## config.mk

```make
export PLATFORM = ihp-sg13g2
export DESIGN_NAME = store_byte_serializer
export DESIGN_NICKNAME = d
export VERILOG_FILES = /design/src/rtl/store_byte_serializer_pkg.sv /design/src/rtl/store_byte_serializer.sv
export SDC_FILE = /design/constraint.sdc
export NUM_CORES = 1
export LEC_CHECK = 0
export BUFFER_PORTS_ARGS = -buffer_cell sg13g2_buf_2
export CORE_MARGIN = 24
export CORE_UTILIZATION = 30
export CTS_BUF_LIST = sg13g2_buf_8
export DETAILED_ROUTE_END_ITERATION = 7
export REMOVE_ABC_BUFFERS = 1
export SLEW_MARGIN = 20
export SYNTH_ARGS = -nofsm -noshare
export SYNTH_HDL_FRONTEND = slang
export SYNTH_SLANG_ARGS = --single-unit
```

## constraint.sdc

```tcl
create_clock -name clk -period 2.75 [get_ports clk]
set_input_delay 0.1375 -clock clk [delete_from_list [all_inputs] [get_ports clk]]
set_output_delay 0.1375 -clock clk [all_outputs]
set_load 0.05 [all_outputs]
```

## src/rtl/store_byte_serializer_pkg.sv

```systemverilog
// rtl/store_byte_serializer_pkg.sv - store size codes, FSM states and byte-lane helpers
//
// Purpose: definitions used by the store byte serializer. The size codes match the
//          encoding that the load-side extender path uses.
// Contents:
//   SIZE_BYTE/HALF/WORD/BAD  request size codes
//   stateE                   serializer FSM state (one state bit)
//   isLegal()                size/alignment check made at acceptance
//   lastIndex()              index of the final byte of a request
//   laneSelect()             big-endian byte-lane pick for a given byte index

package store_byte_serializer_pkg;

    localparam logic [1:0] SIZE_BYTE = 2'b00;
    localparam logic [1:0] SIZE_HALF = 2'b01;
    localparam logic [1:0] SIZE_WORD = 2'b10;
    localparam logic [1:0] SIZE_BAD  = 2'b11;

    typedef enum logic {
        ST_IDLE  = 1'b0,
        ST_WRITE = 1'b1
    } stateE;

    // A request is legal when its size code is defined and the address is
    // naturally aligned for that size.
    function automatic logic isLegal(input logic [1:0] size, input logic [1:0] addrLow);
        logic legal;
        legal = 1'b0;
        case (size)
            SIZE_BYTE: legal = 1'b1;
            SIZE_HALF: legal = (addrLow[0] == 1'b0);
            SIZE_WORD: legal = (addrLow == 2'b00);
            default:   legal = 1'b0;
        endcase
        return legal;
    endfunction

    function automatic logic [1:0] lastIndex(input logic [1:0] size);
        logic [1:0] last;
        last = 2'd0;
        case (size)
            SIZE_HALF: last = 2'd1;
            SIZE_WORD: last = 2'd3;
            default:   last = 2'd0;
        endcase
        return last;
    endfunction

    // Byte at the lowest address is the most significant byte of the value.
    function automatic logic [7:0] laneSelect(input logic [1:0] size, input logic [1:0] cnt,
                                              input logic [31:0] data);
        logic [7:0] lane;
        lane = data[7:0];
        case (size)
            SIZE_HALF: lane = cnt[0] ? data[7:0] : data[15:8];
            SIZE_WORD: begin
                case (cnt)
                    2'd0:    lane = data[31:24];
                    2'd1:    lane = data[23:16];
                    2'd2:    lane = data[15:8];
                    default: lane = data[7:0];
                endcase
            end
            default:   lane = data[7:0];
        endcase
        return lane;
    endfunction

endpackage

```

## src/rtl/store_byte_serializer.sv

```systemverilog
// rtl/store_byte_serializer.sv - serialises byte/half/word stores into big-endian byte writes
//
// Purpose: sits between the pipeline MEM stage and an 8-bit data memory. Accepts one
//          store request at a time, checks alignment, then issues one byte write per
//          memory acknowledge. Reports a single done or err pulse per accepted request.
// Ports:
//   clk, rst_n            clock (rising edge), asynchronous active-low reset
//   req_valid/req_ready   request handshake (ready only while idle)
//   req_addr/data/size    store address, register value, size code
//   mem_wr_en/addr/wdata  byte write to memory, held until mem_ack
//   mem_ack               memory accepts the current byte this cycle
//   done                  one-cycle pulse after the last byte is acknowledged
//   err                   one-cycle pulse for a rejected request (no writes issued)

module store_byte_serializer
    import store_byte_serializer_pkg::*;
#(
    parameter int ADDR_W = 32
) (
    input  logic              clk,
    input  logic              rst_n,
    input  logic              req_valid,
    output logic              req_ready,
    input  logic [ADDR_W-1:0] req_addr,
    input  logic [31:0]       req_data,
    input  logic [1:0]        req_size,
    output logic              mem_wr_en,
    output logic [ADDR_W-1:0] mem_addr,
    output logic [7:0]        mem_wdata,
    input  logic              mem_ack,
    output logic              done,
    output logic              err
);

    stateE             state, stateNext;
    logic [1:0]        cnt, cntNext;
    logic [1:0]        lastCnt, lastNext;
    logic [31:0]       dataQ, dataNext;
    logic [1:0]        sizeQ, sizeNext;
    logic [ADDR_W-1:0] addrNext;
    logic [7:0]        wdataNext;
    logic              doneNext, errNext;

    always_ff @(posedge clk or negedge rst_n) begin
        if (!rst_n) begin
            state     <= ST_IDLE;
            cnt       <= 2'd0;
            lastCnt   <= 2'd0;
            dataQ     <= 32'd0;
            sizeQ     <= SIZE_BYTE;
            mem_addr  <= '0;
            mem_wdata <= 8'd0;
            done      <= 1'b0;
            err       <= 1'b0;
        end else begin
            state     <= stateNext;
            cnt       <= cntNext;
            lastCnt   <= lastNext;
            dataQ     <= dataNext;
            sizeQ     <= sizeNext;
            mem_addr  <= addrNext;
            mem_wdata <= wdataNext;
            done      <= doneNext;
            err       <= errNext;
        end
    end

    // mem_addr tracks latched address + cnt by incrementing alongside cnt, and
    // mem_wdata is preloaded with the next lane so both outputs come straight from flops.
    always_comb begin
        stateNext = state;
        cntNext   = cnt;
        lastNext  = lastCnt;
        dataNext  = dataQ;
        sizeNext  = sizeQ;
        addrNext  = mem_addr;
        wdataNext = mem_wdata;
        doneNext  = 1'b0;
        errNext   = 1'b0;
        case (state)
            ST_IDLE: begin
                if (req_valid) begin
                    if (isLegal(req_size, req_addr[1:0])) begin
                        stateNext = ST_WRITE;
                        cntNext   = 2'd0;
                        lastNext  = lastIndex(req_size);
                        dataNext  = req_data;
                        sizeNext  = req_size;
                        addrNext  = req_addr;
                        wdataNext = laneSelect(req_size, 2'd0, req_data);
                    end else begin
                        errNext = 1'b1;
                    end
                end
            end
            ST_WRITE: begin
                if (mem_ack) begin
                    if (cnt == lastCnt) begin
                        stateNext = ST_IDLE;
                        doneNext  = 1'b1;
                    end else begin
                        cntNext   = cnt + 2'd1;
                        addrNext  = mem_addr + {{(ADDR_W-1){1'b0}}, 1'b1};
                        wdataNext = laneSelect(sizeQ, cnt + 2'd1, dataQ);
                    end
                end
            end
            default: stateNext = ST_IDLE;
        endcase
    end

    assign req_ready = (state == ST_IDLE);
    assign mem_wr_en = (state == ST_WRITE);

endmodule

```

# [Yosys cells after proc, flatten, opt, wreduce, memory -nomap -nowiden]
# Cells that the tools add are included.
[op_classes] bitwise_logic=2 add_sub_neg=2 mux=34 reduce_logical=5 eq_ne=11
[op_table] operator="32-bit two-way mux" count=4
[op_table] operator="32-bit case mux with 2 select lines" count=1
[op_table] operator="8-bit case mux with 2 select lines" count=3
[op_table] operator="8-bit two-way mux" count=5
[op_table] operator="32-bit by 1-bit adder with 32-bit output (second input constant)" count=1
[op_table] operator="8-bit case mux with 3 select lines" count=1
[op_table] operator="1-bit two-way mux" count=12
[op_table] operator="2-bit two-way mux" count=4
[op_table] operator="2-bit case mux with 2 select lines" count=2
[op_table] operator="2-bit by 1-bit == test with 1-bit output (second input constant)" count=3
[op_table] operator="2-bit == test (second input constant)" count=3
[op_table] operator="2-bit zero test" count=3
[op_table] operator="2-bit inequality test (second input constant)" count=3
[op_table] operator="4-bit AND reduction" count=1
[op_table] operator="1-bit case mux with 3 select lines" count=1
[op_table] operator="3-bit AND reduction" count=1
[op_table] operator="2-bit by 1-bit adder with 2-bit output (second input constant)" count=1
[op_table] operator="2-bit == test" count=1
[op_table] operator="2-bit by 1-bit inequality test with 1-bit output (second input constant)" count=1
[op_table] operator="1-bit NOT" count=2
[op_table] operator="1-bit case mux with 2 select lines" count=1
[totals] in_bits=70 regBits=81 out_inout_bits=44 word_cells=63

# [Longest topological paths before layout]
# Gate-level depths: netlist of run 1.
[depth] word_depth=7 ltp_mapped=8 mapped_depth_nobuf=5

# [Worst setup path after synthesis of run 1]
# OpenSTA, ideal clock, no wires.
[synth_path] path_kind="flip-flop to flip-flop" start="reg mem_addr[4]" end="reg mem_addr[23]" n_path_buf=2 t_required_ps=2611 arrival_ps=1368 path_stages_with_launch=8 path_slack_ps=1243 setup_time_ps=139 period_less_slack_ps=1507 path_cell_list="dfrbpq_1 -> buf_4 -> nand3_1 -> nor4_2 -> and4_1 -> buf_2 -> mux2_1 -> a221oi_1"
[synth_between] elab_chain_len=4
[synth_rtl] item="start: declaration" line_no="store_byte_serializer.sv:28" text="output logic [ADDR_W-1:0] mem_addr,"
[synth_rtl] item="start signal: assignment" line_no="store_byte_serializer.sv:61" text="mem_addr <= addrNext;"
[synth_rtl] item="32-bit by 1-bit adder with 32-bit output" line_no="store_byte_serializer.sv:103" text="addrNext = mem_addr + {{(ADDR_W-1){1'b0}}, 1'b1};"
[synth_rtl] item="32-bit two-way mux" line_no="store_byte_serializer.sv:98" text="if (cnt == lastCnt) begin"
[synth_rtl] item="32-bit two-way mux" line_no="store_byte_serializer.sv:97" text="if (mem_ack) begin"
[synth_rtl] item="32-bit case mux with 2 select lines" line_no="store_byte_serializer.sv:80" text="case (state)"
# No other way between the ends. The select of a mux whose other input is x is not followed.
# A chain may end at the register's enable or synchronous reset.

# [Final worst setup path of run 1]
[layout_path] start="reg mem_addr[1]" end="reg mem_addr[23]"
# The elaborated chain is that of the path after synthesis.

==> results by group, run 1 <==
Worst setup path
  – Critical Path Fanout Max: 8
  – Critical path launch point type: register
  – Crit-path cells: nand3_1, nor4_2, buf_1, and4_1, mux2_1, a221oi_1
  – Slowest CP cell: nor4_2
  – Worst EP required: 2.83 ns
  – Data arrival at the endpoint of the critical path: 1.81 ns
  – Critical Path Max Stage Delay: 0.37 ns
  – CP Capture Type: register
  – WS Path Type: reg2reg
  – CP Buf/Inv Count: 1
  – Top delay family on crit path: simple AND/OR/NAND/NOR gates

Detailed routing
  – 1st-iter DRT viols: 163
  – Routed vias: 4186
  – Routed WL: 21.6 mm
  – WL/cell: 32.9 um
  – Routed length on Metal2: 11.0 mm
  – Number of remaining DRC errors: 0
  – Wire length on Metal4: 560 um
  – Antenna Nets Post-Route: 0
  – DRT Pass-1 Iters: 4
  – Via density: 6.36
  – Metal3 routed WL: 10.1 mm

Power
  – Pleak: 1120 nW
  – Final total power: 5.50 mW
  – Worst vdd ir: 8.09 mV
  – Pwr Density: 558 nW/um^2

Timing
  – Worst Skew: 0.00469 ns
  – WHS: 0.0876 ns
  – Actual slew at the worst max-slew pin: 0.453 ns
  – Minimum clock period: 1.72 ns
  – Final Hold Fails: 0
  – RSZ-0062 raised after global routing: false
  – Slew Limit Fails: 0
  – Final Setup Violations: 0
  – Final Cycle Share: 62.6%
  – Pins over their fanout limit: 1
  – Rel. slew slack: 81.9%
  – Fmax achieved: 581 MHz

Die
  – Die height: 214 um
  – Die footprint: 46000 sq um
  – Top Ports: 114
  – Initial cell density of the core: 30.8%
  – Core region area: 27000 sq um
  – Die W: 214 um
  – Site Rows: 43
  – # Taps: 0

Clock network
  – Htree depth: 4
  – CTS tree: built
  – Clock Path Buffers: 2
  – Worst-Skew Late Latency: 0.23 ns
  – Root Driver: buf_8
  – Num CTS Buffers: 17
  – Post-CTS setup buffers: 0
  – Clk sinks: 81
  – Hold buffer count at CTS: 0
  – # resized after CTS: 0
  – Reg clk slew, reported paths: 0.03 ns

Hold path
  – Tightest Hold Check Type: in2reg

Synthesis
  – Synth unique cells: 29
  – Synthesized instance count: 500
  – Post-synthesis sequential area ratio: 47.8%
  – Most common cell in the synthesized netlist: dfrbpq_1
  – Top cell type's share of synthesized area: 47.8%
  – Yosys warns: 1
  – Cell Area, Synth: 8310 sq um
  – Most common flop cell mapped by yosys: dfrbpq_1
  – Dominant cell type by area after synthesis: dfrbpq_1
  – Top cells by count, synth: dfrbpq_1, mux2_1, o21ai_1
  – Yosys reg bits: 81
  – Ranking of synthesized cells by area: dfrbpq_1, mux2_1, o21ai_1
  – Post-Syn Area per Cell: 16.6 sq um

Finish
  – Reg area: 3970 sq um
  – Footprint of the multi-input gates: 3860 sq um
  – Final Instance Area: 9860 sq um
  – Area growth from synthesis to layout: 18.7%
  – N_diodes: 0
  – Fillers: 1722
  – Final #Nets: 715
  – Share of layout cells above drive strength 1: 20.2%

Global route
  – Vias in the first global route: 4374
  – Total gr overflow: 0
  – Initial antenna violation count: 0
  – Total GRT Usage: 6.17%
  – Largest net degree at the start of global routing: 17
  – Global-route wire length before repair: 31.6 mm

Job
  – MaxCap Viol Count: 0

Placement
  – Dpl hpwl: 17.1 mm
  – DP Area: 9380 sq um
  – # port buffers: 113
  – RePlAce Congestion: 0.536

Run status
  – Failing checks: max-fanout violations
  – Status: complete, but fails checks
-- report_power, final --
group	internal (mW)	switching (mW)	total (mW)
combinational	0.706	1.29	2.00
clock	0.466	0.335	0.802
sequential	2.38	0.322	2.70
total	3.55	1.95	5.50
-- cell families after synthesis --
kind of cell,share of synthesized area [%]
buffers and inverters,5.79
muxes,10.9
AOI/OAI and AO/OA,14.5
xor gates and xnor gates,0.349
and+or+nand+nor,20.7
DFF,47.8
-- layout make-up --
cell class / count / share of cell area (%)
clock inverter: 15 / 0.828
sequential: 81 / 40.2
clock buffer: 17 / 4.07
inverter: 22 / 1.21
timing repair buffer: 169 / 14.5
multi-input combinational: 354 / 39.1
-- final timing paths --
| check | startpoint | end | slack (ns) | cells after the start |
|---|---|---|---|---|
| hold reg to reg | mem_wdata[7]$_DFFE_PN0P_ | mem_wdata[7]$_DFFE_PN0P_ | 0.29 | 2 |
| setup reg to reg | mem_addr[1]$_DFFE_PN0P_ | mem_addr[23]$_DFFE_PN0P_ | 1.03 | 6 |
| max in group asynchronous | rst_n | dataQ[11]$_DFFE_PN0P_ | 1.87 | 4 |
| setup / recovery | mem_addr[1]$_DFFE_PN0P_ | mem_addr[23]$_DFFE_PN0P_ | 1.03 | 6 |
| min in group asynchronous | rst_n | dataQ[24]$_DFFE_PN0P_ | 0.14 | 1 |
| hold / removal | req_valid | err$_DFF_PN0_ | 0.09 | 2 |
-- cell usage in the layout, fill, tap and decap left out --
| cell | n |
|---|---|
| nand3_1 | 30 |
| nand2b_1 | 19 |
| a22oi_1 | 9 |
| nor2_1 | 44 |
| nor3_1 | 10 |
| and4_1 | 12 |
| nor4_2 | 1 |
| a21oi_1 | 34 |
| buf_1 | 55 |
| nor2b_1 | 3 |
| or4_1 | 2 |
| mux2_1 | 50 |
| inv_1 | 37 |
| nor4_1 | 8 |
| and2_1 | 11 |
| dfrbpq_1 | 81 |
| nand2_1 | 18 |
| nand4_1 | 20 |
| a221oi_1 | 18 |
| a21o_1 | 7 |
| or2_1 | 2 |
| xnor2_1 | 2 |
| nor2_2 | 1 |
| or3_1 | 3 |
| buf_2 | 114 |
| o21ai_1 | 49 |
| buf_8 | 17 |
| and3_1 | 1 |
-- stage by stage --
stage	utilization (%)	setup WS, ns	cells	TNS [ns]
after floorplan	-	-0.483	457	-11.70
after global placement	34.7	1.11	626	0
after detailed placement	34.7	1.03	626	0
after CTS	36.5	1.02	658	0
after global routing	36.5	0.864	658	0
final	36.5	1.03	658	0
-- flip-flops by register name (all words and copies together), names as in the netlist --
register   cells
mem_wdata      8
dataQ         32
done           1
lastCnt        2
sizeQ          2
mem_addr      32
mem_wr_en      1
err            1
cnt            2
-- metal layers --
metal,part of all wire (%),GRT usage (%)
Metal5,0.055,0
Metal4,2.6,0
Metal3,47,10.3
Metal2,51,14.8
(Power assumes the default switching activity.)
==> inputs of run 2 (changes only) <==
clock period = 1.5 ns   (was 2.75 ns; I/O delays follow)
==> run 2 against run 1 <==
Effect of this change:
- the run still ends with max-fanout violations unresolved
- flip-flop and latch count stayed put
- global-route usage is 0.29 points higher
- sequential power rose by 81%
- critical endpoint is now mem_addr[28]$_DFFE_PN0P_
- largest power group unchanged
- via count is 5.8% higher
- clock-buffer cell count stayed put
- critical path depth is 1 lower
- clock skew is 0.0010 ns higher
- first-iteration DRC count grew 39%
- die area unchanged
- highest routed layer unchanged
- core utilization up 0.83 points
- worst setup slack got worse by 0.90 ns
==> results by group, run 2 (synthesis gave the netlist of run 1 again) <==
Run status
  – Status: complete, but fails checks
  – Failing checks: max-fanout violations

Finish
  – Share of layout cells above drive strength 1: 21.9%
  – Area growth from synthesis to layout: 21.4%
  – Most frequent cells in the layout: buf_2, dfrbpq_1, buf_1, mux2_1, o21ai_1
  – Largest regs: dataQ (32), mem_addr (32), mem_wdata (8)
  – Util after Layout: 37.4%
  – Final Non-Filler Cells: 679
  – Fillers: 1737
  – Final #Nets: 736
  – N_diodes: 0
  – Commonest non-fill, non-tap cell in the layout: buf_2
  – Final Instance Area: 10100 sq um

Power
  – Final total power: 10.2 mW
  – Worst vdd ir: 15.9 mV
  – Pleak: 1110 nW
  – Pwr Density: 1010 nW/um^2

Timing
  – Setup TNS: 0 ns
  – Rel. slew slack: 89.7%
  – Slew Limit Fails: 0
  – Fin worst setup slack: 0.129 ns
  – Fmax achieved: 730 MHz
  – RSZ-0062 raised after global routing: false
  – Final Setup Violations: 0
  – Actual slew at the worst max-slew pin: 0.259 ns
  – Final Hold Fails: 0
  – Pins over their fanout limit: 1
  – Minimum clock period: 1.37 ns
  – Worst Skew: 0.00572 ns
  – WHS: 0.0174 ns
  – Final Cycle Share: 91.4%

Hold path
  – Hold depth: 2
  – Tightest Hold Check Type: in2reg

Clock network
  – Worst-Skew Late Latency: 0.23 ns
  – Htree depth: 4
  – CTS tree: built
  – Reg clk slew, reported paths: 0.03 ns
  – Root Driver: buf_8
  – Clock Path Buffers: 2
  – Num CTS Buffers: 17
  – Clk sinks: 81

Global route
  – Global-route wire length before repair: 33.0 mm
  – Total gr overflow: 0
  – Largest net degree at the start of global routing: 17
  – Initial antenna violation count: 0
  – Vias in the first global route: 4476
  – Total GRT Usage: 6.46%

Die
  – Top Ports: 114
  – Initial cell density of the core: 30.8%
  – Die footprint: 46000 sq um
  – Core region area: 27000 sq um
  – # Taps: 0
  – Die W: 214 um
  – Site Rows: 43
  – Die height: 214 um

Worst setup path
  – Critical Path Max Stage Delay: 0.26 ns
  – Crit-path cells: nand4_1, nor4_2, nand4_1, mux2_1, a221oi_1
  – Critical Path Fanout Max: 7
  – CP Capture Type: register
  – Slowest CP cell: nor4_2
  – Crit-path most repeated cell: nand4_1
  – Data arrival at the endpoint of the critical path: 1.47 ns
  – WS Path Type: reg2reg
  – Critical path launch point type: register
  – R2r worst-path depth: 5
  – Worst EP required: 1.60 ns

Placement
  – Cell Count Post-Placement: 645
  – DP Area: 9570 sq um
  – Place WS: 0.0505 ns
  – # port buffers: 113
  – RePlAce Congestion: 0.529
  – Dpl hpwl: 17.9 mm

Detailed routing
  – DRT Pass-1 Iters: 4
  – Number of remaining DRC errors: 0
  – Antenna Nets Post-Route: 0
  – WL/cell: 33.1 um
  – Routed WL: 22.5 mm
  – Routed vias: 4429
  – Via density: 6.52
  – 1st-iter DRT viols: 227

Job
  – MaxCap Viol Count: 0
run 2: power by group:
part	internal, mW	total (mW)	switching, mW
Clock	0.855	1.48	0.625
Sequential	4.36	4.88	0.513
Combinational	1.39	3.88	2.49
Total	6.61	10.2	3.62
run 2: repair_timing:
action,4_1_cts,5_1_grt
resized for setup,0,1
setup buffers,0,1
hold buffers,0,1
endpoints found under the setup margin,0,12
endpoints found under the hold margin,0,1
run 2: per-layer routing:
| metal | routed length, um | up-vias | track usage [%] | share of wire [%] |
|---|---|---|---|---|
| Metal4 | 415 | 2 | 0 | 1.8 |
| Metal5 | 21 | - | 0 | 0.093 |
| Metal3 | 10500 | 111 | 10.7 | 47 |
| Metal1 | - | 2224 | - | - |
| Metal2 | 11600 | 2092 | 15.7 | 51 |
run 2: cell type report:
cell class                      instances  area [sq um]  share of cell area, %
Clock buffer                           17           401                   3.97
Clock inverter                         15          81.6                  0.809
Inverter                               22           120                   1.19
Multi-Input combinational cell        354          3870                   38.4
Sequential cell                        81          3970                   39.3
Timing Repair Buffer                  190          1650                   16.3
run 2: path summary, 6_finish.rpt:
kind	from	endpoint	slack, ns
setup / recovery	mem_addr[19]$_DFFE_PN0P_	mem_addr[28]$_DFFE_PN0P_	0.13
hold / removal	req_valid	err$_DFF_PN0_	0.02
setup reg to reg	mem_addr[19]$_DFFE_PN0P_	mem_addr[28]$_DFFE_PN0P_	0.13
hold reg to reg	mem_wdata[2]$_DFFE_PN0P_	mem_wdata[2]$_DFFE_PN0P_	0.29
max in group asynchronous	rst_n	mem_addr[19]$_DFFE_PN0P_	0.91
min in group asynchronous	rst_n	sizeQ[0]$_DFFE_PN0P_	0.11
run 2: worst max-delay path: cells and delay by family (launching register included):
family / cells / cell delay [ns]
compound gates: 1 / 0.07
flops: 1 / 0.24
mux: 1 / 0.18
simple gates: 3 / 0.74
